## src/rtl/awg_uart_pkg.sv

```systemverilog
// Shared definitions for the UART command receiver: FSM states, parity
// encodings and the sample-tick divider calculation.
package awg_uart_pkg;

   typedef enum logic [2:0] {
      S_IDLE,
      S_START,
      S_DATA,
      S_PAR,
      S_STOP
   } rx_state_e;

   localparam int PAR_NONE = 0;
   localparam int PAR_ODD  = 1;
   localparam int PAR_EVEN = 2;

   // Clocks per sample tick, truncated, never below 1.
   function automatic int calc_div(input int clk_freq, input int baud, input int os);
      int d;
      d = clk_freq / (baud * os);
      return (d < 1) ? 1 : d;
   endfunction

endpackage

```

## src/rtl/uart_rx_sampler.sv

```systemverilog
// Sample-tick divider plus 2-of-3 majority voter. Counters are held at zero
// while clear_i is high so every frame starts its bit timing from the start
// edge. vote_vld_o pulses once per bit, on the third mid-bit sample.
module uart_rx_sampler
   import awg_uart_pkg::*;
#(
   parameter int DIV        = 1,
   parameter int OVERSAMPLE = 16
) (
   input  logic clk_i,
   input  logic rst_i,
   input  logic clear_i,
   input  logic rxd_i,
   output logic vote_vld_o,
   output logic vote_o
);
   localparam int DW = (DIV > 1) ? $clog2(DIV) : 1;
   localparam int SW = $clog2(OVERSAMPLE);
   localparam logic [SW-1:0] M0 = SW'(OVERSAMPLE / 2 - 1);
   localparam logic [SW-1:0] M1 = SW'(OVERSAMPLE / 2);
   localparam logic [SW-1:0] M2 = SW'(OVERSAMPLE / 2 + 1);

   logic [DW-1:0] div_q, div_d;
   logic [SW-1:0] smp_q, smp_d;
   logic [1:0]    s_q, s_d;
   logic          tick;

   // Next-state for divider, in-bit sample index and the two early samples
   always_comb begin
      tick  = (div_q == DW'(DIV - 1));
      div_d = tick ? '0 : div_q + 1'b1;
      smp_d = tick ? smp_q + 1'b1 : smp_q;
      s_d   = s_q;
      if (tick && smp_q == M0) s_d[0] = rxd_i;
      if (tick && smp_q == M1) s_d[1] = rxd_i;
      if (clear_i) begin
         div_d = '0;
         smp_d = '0;
      end
   end

   // Counter and sample registers
   always_ff @(posedge clk_i or posedge rst_i) begin
      if (rst_i) begin
         div_q <= '0;
         smp_q <= '0;
         s_q   <= 2'b11;
      end else begin
         div_q <= div_d;
         smp_q <= smp_d;
         s_q   <= s_d;
      end
   end

   assign vote_vld_o = tick && !clear_i && (smp_q == M2);
   assign vote_o     = (s_q[0] & s_q[1]) | (s_q[0] & rxd_i) | (s_q[1] & rxd_i);

endmodule

```

## src/rtl/uart_cmd_rx.sv

```systemverilog
// UART receiver with a one-deep hold register and command-field decode.
// Bits are acted on at the mid-bit vote, so the FSM advances mid-bit and a
// frame completes in the middle of its stop bit.
module uart_cmd_rx
   import awg_uart_pkg::*;
#(
   parameter int CLK_FREQ   = 50_000_000,
   parameter int BAUD       = 115_200,
   parameter int DATA_BITS  = 8,
   parameter int PARITY     = 0,
   parameter int OVERSAMPLE = 16
) (
   input  logic       CLK,
   input  logic       RST,
   input  logic       RX_Pin_In,
   input  logic       RX_En_Sig,
   input  logic       RX_Ready,
   output logic [7:0] RX_Data,
   output logic [3:0] Set,
   output logic [1:0] Type,
   output logic       RX_Valid,
   output logic       RX_Frame_Err,
   output logic       RX_Parity_Err,
   output logic       RX_Overrun
);
   localparam int DIV = calc_div(CLK_FREQ, BAUD, OVERSAMPLE);
   localparam int CW  = $clog2(DATA_BITS);

   logic [1:0]           sync_q, flush_q;
   logic                 prev_q, rxd, fall;
   rx_state_e            state_q, state_d;
   logic [CW-1:0]        bit_cnt_q, bit_cnt_d;
   logic [DATA_BITS-1:0] shift_q, shift_d;
   logic                 par_err_q, par_err_d;
   logic [7:0]           data_q, data_d;
   logic                 valid_q, valid_d, ferr_q, ferr_d, perr_q, perr_d, ovr_q, ovr_d;
   logic                 samp_clr, vote_vld, vote, frame_done, stop_bad, accept;

   // Synchronizer and edge history. prev_q only arms once the reset value has
   // flushed out of the synchronizer, so a line already low at reset release
   // is not mistaken for a start edge.
   always_ff @(posedge CLK or posedge RST) begin
      if (RST) begin
         sync_q  <= 2'b11;
         flush_q <= 2'b00;
         prev_q  <= 1'b0;
      end else begin
         sync_q  <= {sync_q[0], RX_Pin_In};
         flush_q <= {flush_q[0], 1'b1};
         prev_q  <= sync_q[1] & flush_q[1];
      end
   end

   assign rxd      = sync_q[1];
   assign fall     = prev_q & ~rxd;
   assign samp_clr = (state_q == S_IDLE);

   uart_rx_sampler #(
      .DIV        (DIV),
      .OVERSAMPLE (OVERSAMPLE)
   ) u_sampler (
      .clk_i      (CLK),
      .rst_i      (RST),
      .clear_i    (samp_clr),
      .rxd_i      (rxd),
      .vote_vld_o (vote_vld),
      .vote_o     (vote)
   );

   // Frame FSM next-state: start check, LSB-first shift, parity, stop
   always_comb begin
      state_d    = state_q;
      bit_cnt_d  = bit_cnt_q;
      shift_d    = shift_q;
      par_err_d  = par_err_q;
      frame_done = 1'b0;
      stop_bad   = 1'b0;
      case (state_q)
         S_IDLE: begin
            bit_cnt_d = '0;
            par_err_d = 1'b0;
            if (RX_En_Sig && fall) state_d = S_START;
         end
         S_START: if (vote_vld) state_d = vote ? S_IDLE : S_DATA;
         S_DATA: if (vote_vld) begin
            shift_d = {vote, shift_q[DATA_BITS-1:1]};
            if (bit_cnt_q == CW'(DATA_BITS - 1))
               state_d = (PARITY != PAR_NONE) ? S_PAR : S_STOP;
            else
               bit_cnt_d = bit_cnt_q + 1'b1;
         end
         S_PAR: if (vote_vld) begin
            par_err_d = (PARITY == PAR_ODD) ? ~(^shift_q ^ vote) : (^shift_q ^ vote);
            state_d   = S_STOP;
         end
         S_STOP: if (vote_vld) begin
            state_d    = S_IDLE;
            frame_done = 1'b1;
            stop_bad   = ~vote;
         end
         default: state_d = S_IDLE;
      endcase
      // Losing the enable throws the partial frame away
      if (state_q != S_IDLE && !RX_En_Sig) begin
         state_d    = S_IDLE;
         frame_done = 1'b0;
      end
   end

   // Hold register: load on completion unless a held frame is not being
   // taken this clock, in which case the new frame is dropped as overrun
   always_comb begin
      accept  = valid_q & RX_Ready;
      data_d  = data_q;
      ferr_d  = ferr_q;
      perr_d  = perr_q;
      valid_d = valid_q;
      ovr_d   = ovr_q;
      if (accept) begin
         valid_d = 1'b0;
         ovr_d   = 1'b0;
      end
      if (frame_done) begin
         if (!valid_q || RX_Ready) begin
            data_d  = 8'(shift_q);
            ferr_d  = stop_bad;
            perr_d  = par_err_q;
            valid_d = 1'b1;
         end else begin
            ovr_d = 1'b1;
         end
      end
   end

   // FSM, datapath and hold registers
   always_ff @(posedge CLK or posedge RST) begin
      if (RST) begin
         state_q   <= S_IDLE;
         bit_cnt_q <= '0;
         shift_q   <= '0;
         par_err_q <= 1'b0;
         data_q    <= '0;
         valid_q   <= 1'b0;
         ferr_q    <= 1'b0;
         perr_q    <= 1'b0;
         ovr_q     <= 1'b0;
      end else begin
         state_q   <= state_d;
         bit_cnt_q <= bit_cnt_d;
         shift_q   <= shift_d;
         par_err_q <= par_err_d;
         data_q    <= data_d;
         valid_q   <= valid_d;
         ferr_q    <= ferr_d;
         perr_q    <= perr_d;
         ovr_q     <= ovr_d;
      end
   end

   assign RX_Data       = data_q;
   assign Set           = {data_q[2], data_q[3], data_q[4], data_q[5]};
   assign Type          = {data_q[0], data_q[1]};
   assign RX_Valid      = valid_q;
   assign RX_Frame_Err  = ferr_q;
   assign RX_Parity_Err = perr_q;
   assign RX_Overrun    = ovr_q;

endmodule

```

## config.mk

```make
export PLATFORM = asap7
export DESIGN_NAME = uart_cmd_rx
export DESIGN_NICKNAME = d
export VERILOG_FILES = /design/src/rtl/awg_uart_pkg.sv /design/src/rtl/uart_rx_sampler.sv /design/src/rtl/uart_cmd_rx.sv
export SDC_FILE = /design/constraint.sdc
export NUM_CORES = 1
export LEC_CHECK = 0
export BUFFER_PORTS_ARGS = -buffer_cell BUFx2_ASAP7_75t_R
export CORE_MARGIN = 2
export CORE_UTILIZATION = 40
export CORNER = WC
export CTS_CLUSTER_DIAMETER = 30
export DETAILED_ROUTE_END_ITERATION = 8
export GPL_TIMING_DRIVEN = 0
export MAX_ROUTING_LAYER = M5
export PLACE_DENSITY = 0.68
export SETUP_SLACK_MARGIN = 40.0
export SLEW_MARGIN = 20
export SYNTH_ARGS = -nofsm -noshare
export SYNTH_HDL_FRONTEND = slang
export SYNTH_HIERARCHICAL = 1
export SYNTH_MINIMUM_KEEP_SIZE = 0
export SYNTH_SLANG_ARGS = --single-unit
```

## constraint.sdc

```tcl
# times in ps, capacitances in fF
create_clock -name CLK -period 630 [get_ports CLK]
set_input_delay 0 -clock CLK [delete_from_list [all_inputs] [get_ports CLK]]
set_output_delay 0 -clock CLK [all_outputs]
set_load 2 [all_outputs]
```

Yosys cells after proc, flatten, opt, wreduce, memory -nomap -nowiden
Index checks and enable logic that the tools add are counted. Widths: inputs -> output; s select.

Register bits: 43. Input port bits: 5. Output and inout bits: 18. Logic and storage cells: 98.

Add/sub/neg operators: 3. Eq/ne operators: 18. Muxes and demuxes: 29. Bitwise gates (word level): 11. Reductions and logical operators: 21.

Operators by type and width (number): $mux 3 (9); $pmux 3 s5 (1); $mux 1 (12); $ne 3x2->1 const B (4); $mux 5 (2); $eq 4x4->1 const B (2); $mux 4 (2); $reduce_xor 8->1 (1); $and 1x1->1 (6); $eq 3x2->1 const B (2); $eq 3x3->1 const B (2); $logic_and 1x1->1 (6); $ne 3x3->1 const B (2); $pmux 3 s2 (1); $reduce_and 2->1 (3); $reduce_and 6->1 (1); $reduce_bool 2->1 (3); $add 5x1->5 const B (1); $eq 5x5->1 const B (1); $add 4x1->4 const B (1); $eq 4x3->1 const B (1); $ne 2x1->1 const B (2); $add 3x1->3 const B (1); $eq 3x1->1 const B (1); other kinds (11) (15).

Logic depth before layout (Yosys ltp)
Gate-level depths: netlist of run 1.

Depth in word-level cells: 8. Gate-level depth with buffers: 11. Mapped depth without buffers: 9.

Cells and area by module
Netlist of run 1, hierarchy kept.

By module, submodules not included: uart_cmd_rx (instances 1, cells each 150, area each 22.643 um^2, seq. area each 12.131 um^2); uart_rx_sampler (instances 1, cells each 68, area each 9.083 um^2, seq. area each 4.170 um^2).

Worst setup path before layout of run 1
No wires, ideal clock.

Path kind: reg-to-reg. From: register u_sampler.div_q[1]. To: register state_q[1]. Data arrival time: 571.5 ps. Path slack: 22.3 ps. Stages on the path, launching flop included: 10. Buffers on the path: 0. Cell sequence: DFFASRHQNx1 OR2x2 OR4x2 OR5x1 INVx1 INVx1 MAJx2 AO32x1 OR5x1 AOI21x1.

Longest elaborated chain between the ends: 5. Elaborated cells on any way between the ends: 8. Classes of those cells: eq/ne: 5; reduce/logical: 3.

Ends and longest elaborated chain: start, declared (line uart_rx_sampler.sv:23) `logic [DW-1:0] div_q, div_d;`; start signal, assigned (line uart_rx_sampler.sv:49) `div_q <= div_d;`; $eq 5x5->1 (*) (line uart_rx_sampler.sv:30) `tick = (div_q == DW'(DIV - 1));`; $logic_and 1x1->1 (*) (2 in series) (line uart_rx_sampler.sv:55) `assign vote_vld_o = tick && !clear_i && (smp_q == M2);`; named net vote_vld (line uart_cmd_rx.sv:37) `logic samp_clr, vote_vld, vote, frame_done, stop_bad, accept;`; $ne 3x2->1 (no source line); $reduce_and 6->1 (no source line) (*); end signal, assigned (line uart_cmd_rx.sv:148) `state_q <= state_d;`; end, declared (line uart_cmd_rx.sv:31) `rx_state_e state_q, state_d;`.

Mark *: on every way through the listed nets, which the timed path passes. The rest lies on a longest branch. A chain may end at the register's enable or synchronous reset.

Final worst setup path of run 1
From: register u_sampler.div_q[3]. To: register state_q[1].

The elaborated chain is that of the path after synthesis.

==> results summary, run 1 <==
The initial cell density of the core came out at between 40% and 50%. The worst ir drop on vdd is 0.000687 V. The number of design-rule violations left by the first detailed-router iteration came out at 39. The flip-flop and latch count after synthesis is between 40 and 50. The area enclosed by the die boundary is between 150 and 200 um2.

The average wire per cell in the routed design is 1.40 um. The quantity of I/O buffers inserted on ports came out at 22. The CTS sink count came out at 43. The launch instance of the worst min-delay path is RX_En_Sig. The post-route clock period utilization came out at between 90% and 100%. The number of placed instances with taps included is between 300 and 400. The wire length the detailed router placed on M2 came out at around 220 um.

The flow ran to the end, and the final reports show no timing, DRC or antenna violations. Max-cap violations in this run came to 0. The number of unique standard cell types used by synthesis is 27. The stage delay of the slowest cell on the critical path came out at 108 ps. The later pin in the worst-skew pair is clocked with a latency of 83 ps. After synthesis, flip-flops and latches occupy about half of the total area. Buffers inserted during clock tree synthesis total 5.

The aggregate global routing overflow is 0. The relative slew slack came out at 49.0%. By area the synthesized netlist is led by DFFASRHQNx1_ASAP7_75t_R (51%), OA21x2_ASAP7_75t_R (5.5%), INVx1_ASAP7_75t_R (4.8%). The critical path contains buffers and inverters numbering 2 combined.

The leakage dissipation came out at roughly 450 nW. Grouping stages by cell kind, the critical path spends the most delay in simple AND/OR/NAND/NOR gates. The final RePlAce weighted congestion came out at approximately 0.57. The number of max-slew violations in the final report is 0. The routed wire length on M4 came out at around 51 um.

The final number of setup-violating endpoints came out at 0. The maximum clock path buffer count is 2. The routed design uses between 200 and 250 um of M3 wire. The via total after detailed routing is roughly 2,100. The total chip power is between 0.00007 and 0.00008 W. The number of instances in the synthesized netlist came out at roughly 220.

The horizontal die dimension is between 10 and 15 um. The first-pass detailed-route iteration total is 3. The number of hold-slack violations in the final timing report is 0. The area overhead of the layout relative to synthesis is 25.5%. The average instance in the mapped netlist occupies about 0.15 um2.

The arrival time at the worst endpoint came out at about 630 ps. The remaining routing DRC violations came out at 0. The region available for standard cell placement spans approximately 76 um2. Summed over all failing endpoints, the final setup total negative slack is 0 ps. Of the cells placed in the final design, the portion with a size suffix greater than 1 is a little under two fifths. In this run the cell area of the synthesized design comes to 31.7 um2.

The H-tree was split into 2 levels. The pre-CTS setup slack came out at 11.5 ps. The cell type with the largest total area after synthesis is DFFASRHQNx1_ASAP7_75t_R. The clock-pin slew reported for the worst setup and hold paths after clock tree synthesis is 65 ps.

The post-detailed-routing wire length came out at 529 um. Row generation in the floorplan step produced 32 rows. The areal power density over the cells is 1920 nW/um2. The share of the synthesized area in the top cell type is approximately half. The I/O pin count came out at 23.

The first global-routing pass estimated approximately 890 um of wire. The via count of the first global-routing pass is between 1,500 and 2,000. The post-detailed-placement half-perimeter wirelength came out at 395 um. The timing-limited maximum frequency came out at between 1.5 and 2 GHz. The number of nets with antenna violations after routing is 0.

The worst setup path startpoint is u_sampler/div_q[3]. Global routing used 5.24% of the available tracks across all layers. After detailed routing, the number of vias per cell comes to roughly 5.6.

The cell type of the slowest stage on the worst timing path is DFFASRHQNx1_ASAP7_75t_R. TritonCTS built the clock tree. Walking the worst path, the cells encountered are OR2x2 > OR4x2 > OR5x1 > INVx2 > INVx2 > MAJx2 > AO32x1 > OR5x1 > AOI21x1.

The instance area after placement came out at 37.5 um2. Along the worst path, the maximum fanout reaches 4. The worst setup path is of the flop to flop kind.

The total number of yosys warnings came out at 33. At the pin with the least slew margin, the transition time is approximately 160 ps. The chip height is approximately 13 um. After routing the design area is 39.8 um2. The final non-filler cell total is 379. The tree is rooted in a BUFx2_ASAP7_75t_R. The final net count came out at ~320. Setup repair after global routing left no endpoint under its margin. The tightest min-delay check is of the primary input to flop type. The required time of the critical path is just under 700 ps. STA classifies the critical path endpoint as a flop. STA classifies the critical path startpoint as a flop. In this run the critical register-to-register path is launched from u_sampler/div_q[3]. The total of fill cells in the finished design is approximately 440. The worst setup skew after layout came out at roughly 11 ps.

0 antenna diodes ended up in the layout. Signal routing reaches up to M5. The post-route worst setup slack is 50.1 ps. The pin count of the biggest net entering global routing came out at 18. After layout, the minimum clock period comes to 580 ps.
## final cells by class
cell class,instances,area [um2],share of cell area (%)
clock buffer,6,0.437,1.10
multi-input combinational,119,12.4,31.1
timing repair buffer,47,3.69,9.26
sequential,43,16.3,40.9
inverter,39,1.81,4.54
clock inverter,2,0.146,0.366
tie,44,1.92,4.83
buffer,15,1.25,3.15
tap,64,1.87,4.69
## metal layers
metal	global-route usage [%]	vias up
M1	-	857
M5	1.15	0
M2	9.44	1186
M4	1.65	10
M6	-	0
M7	-	-
M3	7.46	83
## registers in the layout, indices dropped and copies added, names as in the netlist
register,cells
RX_Data,8
shift_q,8
u_sampler/div_q,5
u_sampler/smp_q,4
bit_cnt_q,3
state_q,3
flush_q,2
sync_q,2
u_sampler/s_q,2
RX_Frame_Err,1
RX_Overrun,1
RX_Parity_Err,1
RX_Valid,1
par_err_q,1
prev_q,1
## worst paths after layout
check                             end  slack, ps  cells after the start
min in group asynchronous   sync_q[0]         27                      7
max reg2reg                state_q[1]         50                      9
min                        state_q[0]          9                      6
min reg2reg                flush_q[1]         66                      1
max in group asynchronous  shift_q[1]        477                      9
max                        state_q[1]         50                      9
## Yosys cell counts
cell and count:
AND2x2_ASAP7_75t_R 9, AND3x1_ASAP7_75t_R 10, AND4x1_ASAP7_75t_R 4, AND5x1_ASAP7_75t_R 3, AO21x1_ASAP7_75t_R 8, AO32x1_ASAP7_75t_R 2
AOI21x1_ASAP7_75t_R 11, BUFx2_ASAP7_75t_R 13, BUFx3_ASAP7_75t_R 1, BUFx6f_ASAP7_75t_R 1, DFFASRHQNx1_ASAP7_75t_R 43, INVx1_ASAP7_75t_R 35
INVx2_ASAP7_75t_R 4, MAJx2_ASAP7_75t_R 2, NAND2x1_ASAP7_75t_R 16, NOR2x1_ASAP7_75t_R 5, OA211x2_ASAP7_75t_R 2, OA21x2_ASAP7_75t_R 17
OAI21x1_ASAP7_75t_R 4, OR2x2_ASAP7_75t_R 1, OR3x1_ASAP7_75t_R 5, OR4x1_ASAP7_75t_R 2, OR4x2_ASAP7_75t_R 3, OR5x1_ASAP7_75t_R 6
TIEHIx1_ASAP7_75t_R 2, XNOR2x2_ASAP7_75t_R 6, XOR2x2_ASAP7_75t_R 3
## through the flow
| step | hold slack (ps) | util, % |
|---|---|---|
| floorplan | -18.9 | - |
| detailed placement | 1.22 | 49.3 |
| global placement | 6.95 | 48.7 |
| global route | 1.38 | 52.4 |
| finish | 8.72 | 52.4 |
| CTS | 6.25 | 52.0 |
## kinds of logic (layout without fill, tap and decap cells)
group,after synthesis,count (layout),share of synthesized area (%)
flip-flops,43,43,51.4
adder cells (fa/ha/maj),2,2,0.827
buffers and inverters,54,109,9.28
AND/OR/NAND/NOR,64,64,19.0
AO/OA/AOI/OAI,44,44,14.7
XOR/XNOR,9,9,4.55
other,2,44,0.276
## cells in the final DEF (no fill, tap or decap), types with 4 or more instances in the layout
cell and count:
AND3x1_ASAP7_75t_R 10, NOR2x1_ASAP7_75t_R 5, OR5x1_ASAP7_75t_R 6, INVx2_ASAP7_75t_R 7, NAND2x1_ASAP7_75t_R 16, OR3x1_ASAP7_75t_R 5
AO21x1_ASAP7_75t_R 8, OA21x2_ASAP7_75t_R 17, AND2x2_ASAP7_75t_R 9, XNOR2x2_ASAP7_75t_R 6, AND4x1_ASAP7_75t_R 4, TIEHIx1_ASAP7_75t_R 44
DFFASRHQNx1_ASAP7_75t_R 43, INVx1_ASAP7_75t_R 32, AOI21x1_ASAP7_75t_R 11, OAI21x1_ASAP7_75t_R 4, BUFx2_ASAP7_75t_R 63
## worst min-delay path: stages
cell and delay (ps):
BUFx2_ASAP7_75t_R 23, BUFx2_ASAP7_75t_R 30, BUFx2_ASAP7_75t_R 30, INVx2_ASAP7_75t_R 12, OR4x2_ASAP7_75t_R 23, NAND2x1_ASAP7_75t_R 9
## where the power goes
group	internal [W]	switching, W
logic	0.00000368	0.00000588
registers	0.0000367	0.000000401
clock network	0.00000871	0.0000206
total	0.0000491	0.0000269
## repair_timing
item | in CTS | in global routing
setup buffers | 3 | 3
endpoints found under the setup margin | 21 | 11
pin swaps | 0 | 2
hold buffers | 17 | 0
gates resized for setup | 0 | 2
endpoints found under the hold margin | 49 | 0
No activity file was read; power rests on OpenSTA's default activity.
==> inputs of run 2 (changes only) <==
--- a/config.mk
+++ b/config.mk
@@ -6,6 +6,8 @@
 export NUM_CORES = 1
 export LEC_CHECK = 0
 export BUFFER_PORTS_ARGS = -buffer_cell BUFx2_ASAP7_75t_R
+export CELL_PAD_IN_SITES_DETAIL_PLACEMENT = 0
+export CELL_PAD_IN_SITES_GLOBAL_PLACEMENT = 1
 export CORE_MARGIN = 2
 export CORE_UTILIZATION = 40
 export CORNER = WC
@@ -13,7 +15,7 @@
 export DETAILED_ROUTE_END_ITERATION = 8
 export GPL_TIMING_DRIVEN = 0
 export MAX_ROUTING_LAYER = M5
-export PLACE_DENSITY = 0.68
+export PLACE_DENSITY = 0.79
 export SETUP_SLACK_MARGIN = 40.0
 export SLEW_MARGIN = 20
 export SYNTH_ARGS = -nofsm -noshare
==> run 2 against run 1 <==
Critical endpoint unchanged. Cell area increased by 0.26%. Highest routed layer unchanged. Cell count decreased by 0.26%. Routed wire length increased by 4.5%. Sequential cell count unchanged. Global-route usage increased by 0.28 points. Combinational power about the same. Die area unchanged. Core utilization increased by 0.13 points. First-iteration DRC count increased by 110%. Non-clock buffer count decreased by 1.
==> results summary, run 2 (synthesized netlist as in run 1, its figures left out) <==
The total overflow left after global routing is 0. The setup TNS is 0 ps. The worst hold path begins at RX_En_Sig. The CTS sink count is 43. After legalization and detailed placement, the total HPWL measured 406 um. Across every metal layer, demand over resource in global routing totals under 10%. The quantity of I/O buffers inserted on ports came out at 22. Buffers inserted during clock tree synthesis total 5. The maximum fanout along the worst path is 4. The remaining routing DRC violations is 0. The most common cell after layout, fill and taps aside is BUFx2_ASAP7_75t_R.

STA puts the critical path data required time at roughly 680 ps. The kind of path behind the tightest hold check is primary input to flop. The average wire per cell in the routed design came out at between 1 and 1.5 um. At the end of the flow, the number of nets in the layout was 318. For this design the static power due to leakage is 452 nW. Setup violations remaining at the end of the flow were counted as 0. VDD sags by at most roughly 0.0008 V. The library cells used most frequently in the layout, excluding fill and tap cells, are BUFx2_ASAP7_75t_R (62), TIEHIx1_ASAP7_75t_R (44), DFFASRHQNx1_ASAP7_75t_R (43). The final RePlAce weighted congestion is 0.576.

The run finished with clean final reports. STA classifies the critical path startpoint as a flop. The initial cell density of the core came out at 41.7%.

The total chip power came out at between 0.00008 and 0.00009 W. Across the run, the number of max-cap violations was 0. Setup repair after global routing left no endpoint under its margin. The total of fill cells in the finished design came out at between 400 and 500.

In the final layout, the share of cells above drive strength 1 is between 30% and 40%. The pin count of the biggest net entering global routing came out at 18. Broken down by cell family, the worst path's largest delay share belongs to simple AND/OR/NAND/NOR gates. The repair_antennas step left the layout with diodes totalling 0. The number of rows in the core area is 32.

The post-detailed-routing wire length is ~550 um. For this run, the detailed router's first-pass iteration total came to 2. The CTS tree is done. The via count of the first global-routing pass is about 2,000.

The number of hold-slack violations in the final timing report is 0. The number of design-rule violations left by the first detailed-router iteration came out at 83. CTS placed an instance of BUFx2_ASAP7_75t_R at the clock tree root.

The beginning of the worst register-to-register path is u_sampler/div_q[3]. The floorplan step set the die width to between 10 and 15 um. The core area came out at ~76 um2. The arrival time at the worst endpoint came out at around 620 ps. The chip height is 12.9 um. The wire length of the first global-routing pass came out at approximately 930 um. Dividing the detail-routed via count by the number of cells gives 5.70. The worst setup skew after layout came out at just under 10 ps. The clock latency on the worst-skew pair is between 80 and 90 ps. The number of max-slew violations in the final report came to 0.

Derived from the worst setup path, the maximum achievable clock frequency is approximately 1.7 GHz. The stage delay of the slowest cell on the critical path came out at roughly 110 ps. The final core area utilization came out at a little over half. The I/O pin count is 23. The critical path goes through OR2x2 > OR4x2 > OR5x1 > INVx2 > INVx2 > MAJx2 > AO32x1 > OR5x1 > AOI21x1.

The worst setup path startpoint is u_sampler/div_q[3]. The clock period minus final worst setup slack is 572 ps. The clock-pin slew reported for the worst setup and hold paths after clock tree synthesis is roughly 60 ps. The relative slew slack is between 40% and 50%. In the finished design, the share of the clock period the worst path needs comes to roughly nine tenths.

The area overhead of the layout relative to synthesis is 25.8%. By startpoint and endpoint, the worst setup path is classified as flop to flop. The areal power density over the cells is a little over 2000 nW/um2.

The maximum clock path buffer count came out at 2. The area enclosed by the die boundary came out at between 150 and 200 um2. The deepest level of the CTS H-tree is 2. The slew at the pin closest to its max-slew limit came out at approximately 170 ps. The largest individual stage delay along the critical path comes from the cell DFFASRHQNx1_ASAP7_75t_R.

The worst setup path is captured at a flop. In this run the remaining antenna-violating nets after routing total 0. The detailed router placed 2,153 vias in this run.

The sum of buffers and inverters on the critical path came out at 2.
[run 2: changes by cell type in the layout (fill, tap and decap cells not counted)]
cell and change:
BUFx2_ASAP7_75t_R -1, INVx3_ASAP7_75t_R -2, INVx4_ASAP7_75t_R +1, BUFx12_ASAP7_75t_R +1
[run 2: what timing repair did]
item | CTS | global route
setup buffers | 3 | 3
pin swaps | 0 | 2
hold buffers | 16 | 0
resized for setup | 1 | 1
hold endpoints to repair | 49 | 0
setup endpoints to repair | 21 | 20
[run 2: final cells by class]
class                      instances  area (um2)  area share, %
tie                               44        1.92           4.82
clock inverter                     1      0.0875          0.219
buffer                            15        1.25           3.14
inverter                          39        1.81           4.53
sequential                        43        16.3           40.8
clock buffer                       7       0.642           1.61
timing repair buffer              46        3.65           9.13
tap                               64        1.87           4.67
multi-input combinational        119        12.4           31.0
[run 2: worst paths after layout]
path                              end  slack [ps]  cells after the start
hold / removal               RX_Valid           7                      4
setup / recovery           state_q[1]          58                      9
hold reg to reg            flush_q[1]          67                      1
setup reg to reg           state_q[1]          58                      9
max in group asynchronous  shift_q[6]         466                      9
min in group asynchronous   sync_q[0]          32                      7
[run 2: metrics by stage]
step	setup WS [ps]	hold slack, ps	std cells	area [um2]
global route	43.2	2.28	378	39.9
detailed placement	10.6	0.993	348	37.5
floorplan	43.4	-18.9	260	33.6
finish	58.1	7.44	378	39.9
global placement	13.7	6.89	346	37.1
CTS	41.0	2.68	375	39.6
[run 2: worst reg2reg max path, stage by stage (launching register included)]
cell and delay [ps]:
DFFASRHQNx1_ASAP7_75t_R 106, OR2x2_ASAP7_75t_R 49, OR4x2_ASAP7_75t_R 76, OR5x1_ASAP7_75t_R 81, INVx2_ASAP7_75t_R 22, INVx2_ASAP7_75t_R 18, MAJx2_ASAP7_75t_R 46, AO32x1_ASAP7_75t_R 57
OR5x1_ASAP7_75t_R 68, AOI21x1_ASAP7_75t_R 21
[run 2: layer usage]
layer	up-vias	wire length [um]	global-route usage, %	share of wire (%)
M3	87	267	8.18	48
M1	855	-	-	-
M2	1197	225	9.82	41
M6	0	0	-	0
M7	-	0	-	0
M5	0	13	1.18	2.4
M4	14	46	1.48	8.3
[run 2: power by group]
| part | internal (W) | switching (W) | leakage [nW] |
|---|---|---|---|
| combinational | 0.00000373 | 0.00000597 | 360 |
| sequential | 0.0000367 | 0.000000407 | 80.6 |
| clock | 0.0000135 | 0.0000204 | 11.3 |
